$ cat src/rtl/fetch_stage.sv
// Instruction-fetch stage with IF/ID pipeline register.
// Owns the PC, drives the icache iREN/iaddr request, accepts ihit/iload,
// and parks a fetched word in a one-entry skid buffer while IF/ID cannot
// accept it. Hazard controls and the branch/jump redirect come from
// downstream. Priority each cycle: nRST > redirect > flush > stall > load.
module fetch_stage #(
  parameter int                WORD_W   = 32,
  parameter logic [WORD_W-1:0] PC_RESET = 32'h0000_0000
) (
  input  logic              CLK,
  input  logic              nRST,
  input  logic              pc_en,
  input  logic              stall_ifid,
  input  logic              flush_ifid,
  input  logic              redirect_valid,
  input  logic [WORD_W-1:0] redirect_pc,
  output logic              iREN,
  output logic [WORD_W-1:0] iaddr,
  input  logic              ihit,
  input  logic [WORD_W-1:0] iload,
  output logic              ifid_valid,
  output logic [WORD_W-1:0] ifid_instr,
  output logic [WORD_W-1:0] ifid_pc,
  output logic [WORD_W-1:0] ifid_npc,
  output logic [WORD_W-1:0] fetch_cnt
);

  // RUN: request outstanding at r_pc. HOLD: fetched word parked in skid buffer.
  typedef enum logic {
    ST_RUN  = 1'b0,
    ST_HOLD = 1'b1
  } state_t;

  localparam logic [WORD_W-1:0] PC_STEP = WORD_W'(4);

  state_t            r_state;
  logic [WORD_W-1:0] r_pc;
  logic [WORD_W-1:0] r_skid_instr;
  logic [WORD_W-1:0] r_skid_pc;
  logic              r_ifid_valid;
  logic [WORD_W-1:0] r_ifid_instr;
  logic [WORD_W-1:0] r_ifid_pc;
  logic [WORD_W-1:0] r_ifid_npc;
  logic [WORD_W-1:0] r_fetch_cnt;

  state_t            w_state_nxt;
  logic [WORD_W-1:0] w_pc_nxt;
  logic              w_skid_load;
  logic              w_ifid_valid_nxt;
  logic [WORD_W-1:0] w_ifid_instr_nxt;
  logic [WORD_W-1:0] w_ifid_pc_nxt;
  logic [WORD_W-1:0] w_ifid_npc_nxt;
  logic [WORD_W-1:0] w_fetch_cnt_nxt;
  logic              w_adv;
  logic [WORD_W-1:0] w_pc_plus4;
  logic [WORD_W-1:0] w_skid_pc_plus4;

  assign w_adv           = pc_en & ~stall_ifid & ~flush_ifid;
  assign w_pc_plus4      = r_pc + PC_STEP;
  assign w_skid_pc_plus4 = r_skid_pc + PC_STEP;

  // Icache request is derived only from registered state, so iaddr moves on edges.
  assign iREN  = (r_state == ST_RUN);
  assign iaddr = r_pc;

  assign ifid_valid = r_ifid_valid;
  assign ifid_instr = r_ifid_instr;
  assign ifid_pc    = r_ifid_pc;
  assign ifid_npc   = r_ifid_npc;
  assign fetch_cnt  = r_fetch_cnt;

  // Next-state, PC, skid-capture and IF/ID selection in priority order.
  always_comb begin
    // NOTE: every output of this block gets a default here so no path infers a latch.
    w_state_nxt      = r_state;
    w_pc_nxt         = r_pc;
    w_skid_load      = 1'b0;
    w_ifid_valid_nxt = r_ifid_valid;
    w_ifid_instr_nxt = r_ifid_instr;
    w_ifid_pc_nxt    = r_ifid_pc;
    w_ifid_npc_nxt   = r_ifid_npc;
    w_fetch_cnt_nxt  = r_fetch_cnt;

    if (redirect_valid) begin
      // Redirect wins: drop any in-flight word and any parked word.
      w_pc_nxt    = {redirect_pc[WORD_W-1:2], 2'b00};
      w_state_nxt = ST_RUN;
      if (!(stall_ifid && !flush_ifid)) begin
        w_ifid_valid_nxt = 1'b0;
        w_ifid_instr_nxt = '0;
        w_ifid_pc_nxt    = '0;
        w_ifid_npc_nxt   = '0;
      end
    end else if (flush_ifid) begin
      // Bubble into IF/ID; a RUN hit is dropped and refetched, HOLD keeps its buffer.
      w_ifid_valid_nxt = 1'b0;
      w_ifid_instr_nxt = '0;
      w_ifid_pc_nxt    = '0;
      w_ifid_npc_nxt   = '0;
    end else if (stall_ifid) begin
      // IF/ID holds; a word arriving now is parked so it is not lost.
      if (r_state == ST_RUN && ihit) begin
        w_skid_load = 1'b1;
        w_state_nxt = ST_HOLD;
      end
    end else if (r_state == ST_RUN) begin
      if (ihit && pc_en) begin
        w_ifid_valid_nxt = 1'b1;
        w_ifid_instr_nxt = iload;
        w_ifid_pc_nxt    = r_pc;
        w_ifid_npc_nxt   = w_pc_plus4;
        w_pc_nxt         = w_pc_plus4;
        w_fetch_cnt_nxt  = r_fetch_cnt + WORD_W'(1);
      end else begin
        // Either no hit yet, or a hit while the PC is frozen (parked for later).
        if (ihit) begin
          w_skid_load = 1'b1;
          w_state_nxt = ST_HOLD;
        end
        w_ifid_valid_nxt = 1'b0;
        w_ifid_instr_nxt = '0;
        w_ifid_pc_nxt    = '0;
        w_ifid_npc_nxt   = '0;
      end
    end else begin
      // HOLD with no flush/stall: deliver the parked word once the PC may advance.
      if (w_adv) begin
        w_ifid_valid_nxt = 1'b1;
        w_ifid_instr_nxt = r_skid_instr;
        w_ifid_pc_nxt    = r_skid_pc;
        w_ifid_npc_nxt   = w_skid_pc_plus4;
        w_pc_nxt         = w_skid_pc_plus4;
        w_state_nxt      = ST_RUN;
        w_fetch_cnt_nxt  = r_fetch_cnt + WORD_W'(1);
      end else begin
        w_ifid_valid_nxt = 1'b0;
        w_ifid_instr_nxt = '0;
        w_ifid_pc_nxt    = '0;
        w_ifid_npc_nxt   = '0;
      end
    end
  end

  // Control state, PC, IF/ID register and counter with synchronous reset.
  always_ff @(posedge CLK) begin
    // NOTE: sequential state uses non-blocking assignments so all registers update together.
    if (!nRST) begin
      r_state      <= ST_RUN;
      r_pc         <= PC_RESET;
      r_ifid_valid <= 1'b0;
      r_ifid_instr <= '0;
      r_ifid_pc    <= '0;
      r_ifid_npc   <= '0;
      r_fetch_cnt  <= '0;
    end else begin
      r_state      <= w_state_nxt;
      r_pc         <= w_pc_nxt;
      r_ifid_valid <= w_ifid_valid_nxt;
      r_ifid_instr <= w_ifid_instr_nxt;
      r_ifid_pc    <= w_ifid_pc_nxt;
      r_ifid_npc   <= w_ifid_npc_nxt;
      r_fetch_cnt  <= w_fetch_cnt_nxt;
    end
  end

  // Skid buffer data capture on a parked hit.
  always_ff @(posedge CLK) begin
    // NOTE: buffer data is not reset; it is only read in HOLD, and reset forces RUN.
    if (w_skid_load && nRST) begin
      r_skid_instr <= iload;
      r_skid_pc    <= r_pc;
    end
  end

endmodule

$ cat config.mk
export PLATFORM = ihp-sg13g2
export DESIGN_NAME = fetch_stage
export DESIGN_NICKNAME = d
export VERILOG_FILES = /design/src/rtl/fetch_stage.sv
export SDC_FILE = /design/constraint.sdc
export NUM_CORES = 1
export LEC_CHECK = 0
export BUFFER_PORTS_ARGS = -buffer_cell sg13g2_buf_2
export CORE_ASPECT_RATIO = 1.75
export CORE_MARGIN = 20
export CORE_UTILIZATION = 25
export DETAILED_ROUTE_END_ITERATION = 16
export PLACE_DENSITY = 0.48
export SLEW_MARGIN = 30
export SYNTH_ARGS = -nofsm -noshare
export SYNTH_HDL_FRONTEND = slang
export SYNTH_SLANG_ARGS = --single-unit
export TNS_END_PERCENT = 1
$ cat constraint.sdc
create_clock -name CLK -period 1.7 [get_ports CLK]
set_clock_uncertainty 0.15 [all_clocks]
set_input_delay 0.17 -clock CLK [delete_from_list [all_inputs] [get_ports CLK]]
set_output_delay 0.17 -clock CLK [all_outputs]
set_load 0.01 [all_outputs]
==> results of run 1 <==
[power breakdown]
group | internal (mW) | total (mW) | switching, mW
sequential | 7.60 | 7.74 | 0.144
clock | 2.82 | 4.44 | 1.62
combinational | 0.474 | 1.05 | 0.572
total | 10.9 | 13.2 | 2.33
[kinds of logic after synthesis]
logic type	after synthesis
buffers and inverters	220
XOR/XNOR	78
AO/OA/AOI/OAI	257
flip-flops	224
AND/OR/NAND/NOR	370
multiplexers	69
other	1
[timing repair]
item / 4_1_cts / 5_1_grt
gates resized for setup: 2 / 13
hold buffers: 53 / 0
hold endpoints to repair: 53 / 0
pin swaps: 1 / 7
setup endpoints to repair: 10 / 60
setup buffers: 0 / 2
[cells in the final DEF (no fill, tap or decap), types with 4 or more instances in the layout]
cell type        n
nor3_2           4
a22oi_1        177
tiehi          224
nand3_1         27
nand2b_1         9
nand2_1         92
inv_1           84
xnor2_1         51
nand4_1         19
and3_1           6
buf_2          257
dfrbpq_1       224
a21oi_1         22
mux2_1          69
nor3_1          21
buf_8           13
buf_4           14
buf_1          167
o21ai_1         48
dlygate4sd3_1   52
and2_1          12
nor4_2           8
nor2b_1          4
a221oi_1         4
and4_1           8
xor2_1          27
or3_1            8
or2_1            7
buf_16          33
a21o_1           5
nor2_1         126
nor4_1          12
[area by class of cell]
cell class / count / area, µm²
Clock buffer: 33 / 1500
Inverter: 85 / 464
Timing Repair Buffer: 504 / 4920
Fill cell: 5476 / 54500
Sequential cell: 224 / 11000
Multi-Input combinational cell: 774 / 8360
Tie cell: 224 / 1630
[per-stage QoR]
step	TNS, ns	setup WS (ns)	total power [mW]
global placement	-0.0580	-0.0290	8.75
floorplan	0	0.0801	8.34
CTS	0	0.00586	13.3
global route	-0.0846	-0.0354	13.6
detailed placement	-0.127	-0.0340	8.76
finish	0	0.00644	13.2
[tightest hold or removal path, cell delays in order]
cell     delay [ns]
buf_2          0.06
o21ai_1        0.08
a21oi_1        0.04
o21ai_1        0.04
a21oi_1        0.03
[routing by layer]
metal | part of all wire [%] | wire length [µm]
Metal2 | 56 | 32200
Metal3 | 42 | 24600
Metal4 | 2.0 | 1170
Metal5 | 0 | 0
[registers in the layout (all words and copies together) (netlist names)]
| register | count |
|---|---|
| fetch_cnt | 32 |
| iaddr | 32 |
| ifid_instr | 32 |
| ifid_pc | 32 |
| r_skid_instr | 32 |
| r_skid_pc | 32 |
| ifid_npc | 30 |
| ifid_valid | 1 |
| r_state | 1 |
[worst max path at each step]
stage               slack, ns          start            end  cells after the start
finish                  0.006  r_skid_pc[10]      iaddr[24]                      7
global route            -0.04   r_skid_pc[2]      iaddr[20]                      8
CTS                     0.006   r_skid_pc[8]      iaddr[23]                      8
detailed placement      -0.03   r_skid_pc[8]   ifid_npc[30]                      7
global placement        -0.03   r_skid_pc[8]   ifid_npc[30]                      7
floorplan                0.08     flush_ifid  fetch_cnt[21]                      9
==> impl_metrics.tcl, run 1 <==
set metrics [dict create \
    cts_inserted_buffers 33 \
    design.portCount 233 \
    worst_pin_slew_ns 0.340 \
    synth_cells 1219 \
    grt-busiest-layer "Metal2" \
    drtAntennaViolNets 0 \
    worst_setup_hold_path_clk_slew_ns 0.03 \
    floorplan.initialDensity_pct 25.3 \
    synth_common_cells "dfrbpq_1 (224), a22oi_1 (177), nor2_1 (126)" \
    port-buffer-count 230 \
    tapcell.inserted 0 \
    clkLatencyLatePin_ns 0.26 \
    timing.max_cap.violations 0 \
    floorplan.rows 100 \
    timing.final.setup_violations 0 \
    timing.critical_path.to_type "flip-flop" \
    route.final.wire_length_um 58000 \
    achievable-frequency_ghz 0.590 \
    timing_hold_violations_final 0 \
    hpwlAfterDp_um 47100 \
    flow.area_growth_from_synthesis_pct 33.8 \
    gr-total-overflow 0 \
    crit_path_cells "nand4_1 > or4_1 > buf_4 > nor4_1 > xor2_1 > a221oi_1 > a21oi_1" \
    grt_usage_pct 6.90 \
    antenna_violations_before_repair 0 \
    hold_path_end "iaddr[26]" \
    path_buf_inv 1 \
    ys.flop_type "dfrbpq_1" \
    grt_first_pass_wirelength_um 84100 \
    cp.required_ns 1.68 \
    final_area_um2 27800 \
    dp.cells 1756 \
    yosysTopAreaCellShare_pct 52.7 \
    use_metal3_pct 10.5 \
    layout.cells.non_filler 1844 \
    fanout_violations 0 \
    vias_in_the_first_global_route 10677 \
    worstRegToRegCells 7 \
    route.detailed.vias_per_inst 5.59 \
    core-area_um2 82400 \
    fp.dieArea_um2 109000 \
    finalWorstPathRequiredPeriod_ns 1.69 \
    dr.pass1.iters 5 \
    remaining_drc_errors 0 \
    rr_startpoint "r_skid_pc[10]" \
    routabilityCongestion 0.520 \
    tritoncts "done" \
    postPlaceCellArea_um2 25300 \
    clock_sinks 224 \
    cts.htree.levels 2 \
    cp_data_arrival_time_ns 1.67 \
    dr_total_vias 10307 \
    main_combinational_cell_family_by_area_after_synthesis "simple AND/OR/NAND/NOR gates" \
    synth_area_leaders "dfrbpq_1 (53%), a22oi_1 (9.2%), mux2_1 (6.0%)" \
    regToRegEndpoint "iaddr[24]" \
    cellPowerDensity_nw_per_um2 475 \
    crit_slowest_cell "xor2_1" \
    root_buffer "buf_16" \
    worst_min_delay_path_startpoint "redirect_pc[26]" \
    diodes 0 \
    grt_util_metal4_pct 0.0236 \
    setup_repair_after_global_routing_missed_its_margin "true" \
    min_delay_path_depth 5 \
    path_max_fanout 8 \
    grt_start_max_net_pins 9 \
    yosys.cell_types.count 33 \
    yosysMostFrequentCell "dfrbpq_1" \
    clk_path_buf_depth 3 \
    worstSetupPathType "flip-flop to flip-flop" \
    netlist_area_um2 20800 \
    postSynthAreaPerCell_um2 17.1 \
    synth_compound_gate_area_share_pct 12.9 \
    post-route-util_pct 33.8 \
    peakVddDrop_mv 10.6 \
    finalCritPeriodShare_pct 99.6 \
    floorplan.die.height_um 422 \
    layout_cell_share_with_drive_strength_beyond_1_pct 18.0 \
    final_net_count 1917 \
    hold_path_class "input port to flip-flop" \
    hold_slack_ns 0.0471 \
    sequential_area_share_after_synthesis_pct 52.7 \
    r2r_slack_ns 0.006 \
    dieWidth_um 258 \
    avgRoutedWirePerCell_um 31.4 \
    muxShareOfSynthArea_pct 6.02 \
    postSynthRegisterBits 224 \
    metal2_usage_pct 17.8 \
    synthXorXnorAreaFrac_pct 5.44 \
    initialDrtViolationCount 488 \
    yosys_warnings 1 \
    setup.worst_path.start_class "flip-flop" \
    top_delay_family_on_crit_path "simple AND/OR/NAND/NOR gates" \
    static-leakage-power_nw 3540 \
    result_of_the_run "finished, final reports clean" \
    slew_violations 0 \
    synth_largest_area_cell "dfrbpq_1" \
    slew-limit-headroom_pct 86.5 \
    synth-simple-area-share_pct 15.4 \
    slowest_delay_ns 0.27 \
]
No activity file was read; power rests on OpenSTA's default activity.
==> inputs of run 2 (changes only) <==
==> constraint.sdc (replaced) <==
create_clock -name CLK -period 1.7 [get_ports CLK]
set_clock_uncertainty 0.15 [all_clocks]
set_input_delay 0 -clock CLK [delete_from_list [all_inputs] [get_ports CLK]]
set_output_delay 0 -clock CLK [all_outputs]
set_load 0.01 [all_outputs]
==> impl_metrics.tcl, run 2 (synthesis results as in run 1) <==
set metrics [dict create \
    result_of_the_run "finished, final reports clean" \
    design.portCount 233 \
    hpwlAfterDp_um 47800 \
    clkLatencyLatePin_ns 0.26 \
    cts_inserted_buffers 33 \
    static-leakage-power_nw 3540 \
    slew-limit-headroom_pct 84.2 \
    cp.required_ns 1.69 \
    finalCritPeriodShare_pct 94.4 \
    path_max_fanout 2 \
    drtAntennaViolNets 0 \
    cp_data_arrival_time_ns 1.60 \
    timing_hold_violations_final 0 \
    root_buffer "buf_16" \
    setup.worst_path.start_class "flip-flop" \
    antenna_violations_before_repair 0 \
    diodes 0 \
    worstSetupPathType "flip-flop to flip-flop" \
    final_cell_mix "buf_2 (261), dfrbpq_1 (224), tiehi (224)" \
    cts.htree.levels 2 \
    floorplan.initialDensity_pct 25.3 \
    grt_first_pass_wirelength_um 85700 \
    remaining_drc_errors 0 \
    dr.pass1.iters 4 \
    post-route-util_pct 33.8 \
    port-buffer-count 230 \
    routabilityCongestion 0.526 \
    dieWidth_um 258 \
    clk_path_buf_depth 3 \
    floorplan.die.height_um 422 \
    slew_violations 0 \
    hold_slack_ns 0.0454 \
    layout_setup_ws_ns 0.0951 \
    final_net_count 1923 \
    timing.final.setup_violations 0 \
    layout_cell_share_with_drive_strength_beyond_1_pct 17.3 \
    fp.dieArea_um2 109000 \
    vias_in_the_first_global_route 10811 \
    gr-total-overflow 0 \
    worst_setup_hold_path_clk_slew_ns 0.03 \
    fanout_violations 0 \
    worst_pin_slew_ns 0.397 \
    route.detailed.vias_per_inst 5.60 \
    timing.critical_path.to_type "flip-flop" \
    hold_path_class "input port to flip-flop" \
    floorplan.rows 100 \
    initialDrtViolationCount 479 \
    mostFrequentLayoutCell "buf_2" \
    tritoncts "done" \
    tapcell.inserted 0 \
    place_worst_setup_slack_ns 0.00553 \
    rr_startpoint "r_skid_pc[23]" \
    grt_start_max_net_pins 9 \
    finalWorstPathRequiredPeriod_ns 1.60 \
    dr_total_vias 10369 \
    clock_sinks 224 \
    peakVddDrop_mv 6.14 \
    flow.area_growth_from_synthesis_pct 33.9 \
    route.final.wire_length_um 59400 \
    achievable-frequency_ghz 0.623 \
    timing.max_cap.violations 0 \
    setup_repair_after_global_routing_missed_its_margin "true" \
    core-area_um2 82400 \
    grt_usage_pct 7.06 \
    worst_min_delay_path_startpoint "stall_ifid" \
    timing.critical_path.from "r_skid_pc[23]" \
    cellPowerDensity_nw_per_um2 477 \
    avgRoutedWirePerCell_um 32.1 \
]
[run 2: path summary, 6_finish.rpt]
| kind | endpoint | slack (ns) | depth (start not counted) |
|---|---|---|---|
| worst max-delay path | iaddr[31] | 0.1 | 7 |
| worst min-delay path | ifid_pc[5] | 0.05 | 5 |
| worst max register to register | iaddr[31] | 0.1 | 7 |
| worst min register to register | ifid_npc[30] | 0.13 | 2 |
[run 2: where the power goes]
| part | internal, mW | total [mW] | switching [mW] |
|---|---|---|---|
| sequential | 7.60 | 7.74 | 0.142 |
| clock | 2.83 | 4.49 | 1.66 |
| combinational | 0.483 | 1.06 | 0.581 |
| total | 10.9 | 13.3 | 2.38 |
[run 2: per-layer routing]
layer	global-route usage [%]	share of wire, %	vias up	wire (µm)
Metal5	0	0.054	-	32
Metal4	0.192	3.5	2	2090
Metal3	10.5	42	218	24700
Metal2	18.4	55	4710	32600
Metal1	-	-	5439	-
[run 2: worst max-delay path, stage by stage, from the launching register on]
cell and delay [ns]:
dfrbpq_1 0.18, and4_1 0.20, nand4_1 0.23, buf_1 0.15
nor4_1 0.28, xor2_1 0.17, nand2_1 0.09, nand3_1 0.04
[run 2: per-stage QoR]
| stage | instance area, µm² | power, mW | setup TNS [ns] | instances |
|---|---|---|---|---|
| 2_1_floorplan | 22400 | 8.34 | 0 | 1442 |
| 3_3_place_gp | 25200 | 8.74 | 0 | 1744 |
| 3_5_place_dp | 25200 | 8.76 | 0 | 1744 |
| 4_1_cts | 27800 | 13.4 | 0 | 1847 |
| 5_1_grt | 27900 | 13.7 | -0.0119 | 1850 |
| 6_report | 27900 | 13.3 | 0 | 1850 |
[run 2: repair_timing]
action,in CTS,in global routing
setup endpoints to repair,0,34
resized for setup,0,12
setup buffers,0,3
hold endpoints to repair,100,0
hold buffers,70,0
[run 2: layout make-up]
cell class | count | area, µm²
Tie cell | 224 | 1630
Timing Repair Buffer | 510 | 5020
Fill cell | 5460 | 54500
Clock buffer | 33 | 1500
Inverter | 85 | 464
Multi-Input combinational cell | 774 | 8300
Sequential cell | 224 | 11000
==> inputs of run 3 (changes only) <==
--- a/config.mk
+++ b/config.mk
@@ -5,12 +5,11 @@
 export SDC_FILE = /design/constraint.sdc
 export NUM_CORES = 1
 export LEC_CHECK = 0
-export BUFFER_PORTS_ARGS = -buffer_cell sg13g2_buf_2
-export CORE_ASPECT_RATIO = 1.75
 export CORE_MARGIN = 20
 export CORE_UTILIZATION = 25
 export DETAILED_ROUTE_END_ITERATION = 16
-export PLACE_DENSITY = 0.48
+export DONT_BUFFER_PORTS = 1
+export PLACE_DENSITY = 0.44
 export SLEW_MARGIN = 30
 export SYNTH_ARGS = -nofsm -noshare
 export SYNTH_HDL_FRONTEND = slang
==> impl_metrics.tcl, run 3 (synthesis results as in run 1) <==
set metrics [dict create \
    result_of_the_run "finished, final reports clean" \
    min_delay_path_depth 3 \
    timing_hold_violations_final 0 \
    final_net_count 1701 \
    cts_inserted_buffers 33 \
    floorplan.rows 75 \
    power.total_mw 13.2 \
    use_metal3_pct 11.7 \
    route.final.wire_length_um 58100 \
    clkPwrFrac_pct 34.0 \
    power.switching_mw 2.32 \
    clk_path_buf_depth 3 \
    r2r_slack_ns 0.04 \
    rr_startpoint "r_skid_pc[10]" \
    slew-limit-headroom_pct 86.7 \
    floorplan.initialDensity_pct 25.5 \
    dieWidth_um 329 \
    hold_slack_ns 0.00667 \
    routabilityCongestion 0.532 \
    cts.htree.levels 2 \
    timing.max_cap.violations 0 \
    floorplan.die.height_um 329 \
    postCtsSetupRepairBufs 0 \
    pwr-share-seq_pct 58.8 \
    grt_usage_pct 6.87 \
    flow.area_growth_from_synthesis_pct 24.7 \
    total_internal_power_mw 10.8 \
    worst_setup_hold_path_clk_slew_ns 0.03 \
    worstSetupPathType "input port to flip-flop" \
    core-area_um2 81600 \
    regToRegEndpoint "iaddr[30]" \
    remaining_drc_errors 0 \
    setup.worst_path.start_class "input port" \
    clock_sinks 224 \
    route.metal4.wl_um 981 \
    drtAntennaViolNets 0 \
    sum_of_negative_setup_slack_ns 0 \
    cp.required_ns 1.69 \
    timing.final.setup_violations 0 \
    vias_in_the_first_global_route 9999 \
    path_max_fanout 7 \
    avgRoutedWirePerCell_um 35.7 \
    power.switching_fraction_pct 17.6 \
    clkLatencyLatePin_ns 0.26 \
    finalWorstPathRequiredPeriod_ns 1.68 \
    timing.critical_path.to_type "flip-flop" \
    worst_pin_slew_ns 0.333 \
    tapcell.inserted 0 \
    root_buffer "buf_16" \
    achievable-frequency_ghz 0.595 \
    route.detailed.vias_per_inst 5.89 \
    antenna_violations_before_repair 0 \
    peakVddDrop_mv 33.0 \
    layout_cell_share_with_drive_strength_beyond_1_pct 5.77 \
    hold_path_class "input port to flip-flop" \
    static-leakage-power_nw 3590 \
    grt-busiest-layer "Metal2" \
    fill_cells 5404 \
    design.portCount 233 \
    timing.critical_path.from "stall_ifid" \
    worstRegToRegCells 7 \
    setup_repair_after_global_routing_missed_its_margin "true" \
    hold_path_end "ifid_pc[12]" \
    grt_start_max_net_pins 26 \
    slew_violations 0 \
    dr_total_vias 9583 \
    grt_first_pass_wirelength_um 82300 \
    metal2Wirelength_um 29800 \
    wl_metal3_um 27300 \
    layout.cells.non_filler 1628 \
    fanout_violations 0 \
    cp_data_arrival_time_ns 1.67 \
    tritoncts "done" \
    cellPowerDensity_nw_per_um2 508 \
    dr.pass1.iters 4 \
    initialDrtViolationCount 500 \
    port-buffer-count 0 \
    hpwlAfterDp_um 45100 \
    metal2_usage_pct 16.2 \
    gr-total-overflow 0 \
    fp.dieArea_um2 108000 \
    diodes 0 \
    mostFrequentLayoutCell "tiehi" \
    worst_min_delay_path_startpoint "nRST" \
    dp.cells 1510 \
    finalCritPeriodShare_pct 98.9 \
    grt_util_metal4_pct 0.0356 \
    final_cell_mix "tiehi (224), dfrbpq_1 (223), a22oi_1 (177)" \
    power.share.combinational_pct 7.2 \
]
==> run 3: critical path, cell delays in order <==
cell and delay, ns:
dlygate4sd3_1 0.43, nand2b_1 0.13, buf_1 0.15, nor2_2 0.12, a21oi_1 0.11, buf_8 0.11
a22oi_1 0.09, nand2b_1 0.09, dlygate4sd3_1 0.37, nand3_1 0.07
==> run 3: routing by layer <==
metal / vias up / share of wire [%]
Metal1: 4995 / -
Metal3: 135 / 47
Metal4: 2 / 1.7
Metal2: 4451 / 51
Metal5: - / 0.0086
==> run 3: layout make-up <==
type / count / area, µm² / share of cell area [%]
flip-flops and latches: 224 / 11000 / 42.3
multi-input cells: 774 / 8400 / 32.4
repair buffers: 288 / 3000 / 11.5
tie cells: 224 / 1630 / 6.26
clock buffers: 33 / 1500 / 5.77
inverters: 85 / 463 / 1.78
==> run 3: timing repair <==
| action | in CTS | in global routing |
|---|---|---|
| hold buffers | 79 | 0 |
| cloned | 0 | 0 |
| pin swaps | 1 | 7 |
| setup endpoints to repair | 6 | 80 |
| resized for setup | 0 | 25 |
| endpoints found under the hold margin | 122 | 0 |
==> run 3: worst max-delay path by stage <==
stage,end,cells past startpoint
global route,iaddr[18],9
finish,iaddr[31],10
CTS,r_skid_pc[11],7
floorplan,ifid_npc[31],9
detailed placement,iaddr[31],8
global placement,ifid_npc[31],8
==> run 3: power groups by stage <==
stage                     registers, mW  logic, mW  clock network, mW
after CTS                          7.75      0.941               4.57
after floorplan                    7.76      0.579                  0
final                              7.75      0.951               4.48
after global routing               7.78       1.06               4.76
after detailed placement           7.81      0.785                  0
after global placement             7.80      0.787                  0
==> run 3: through the flow <==
stage,instance area (µm²),setup WS (ns),util (%)
5_1_grt,26000,-0.0583,31.8
6_report,26000,0.0184,31.8
4_1_cts,25800,0.000999,31.6
2_1_floorplan,22400,0.0985,-
3_5_place_dp,23000,-0.0121,28.1
3_3_place_gp,23000,-0.0267,28.1
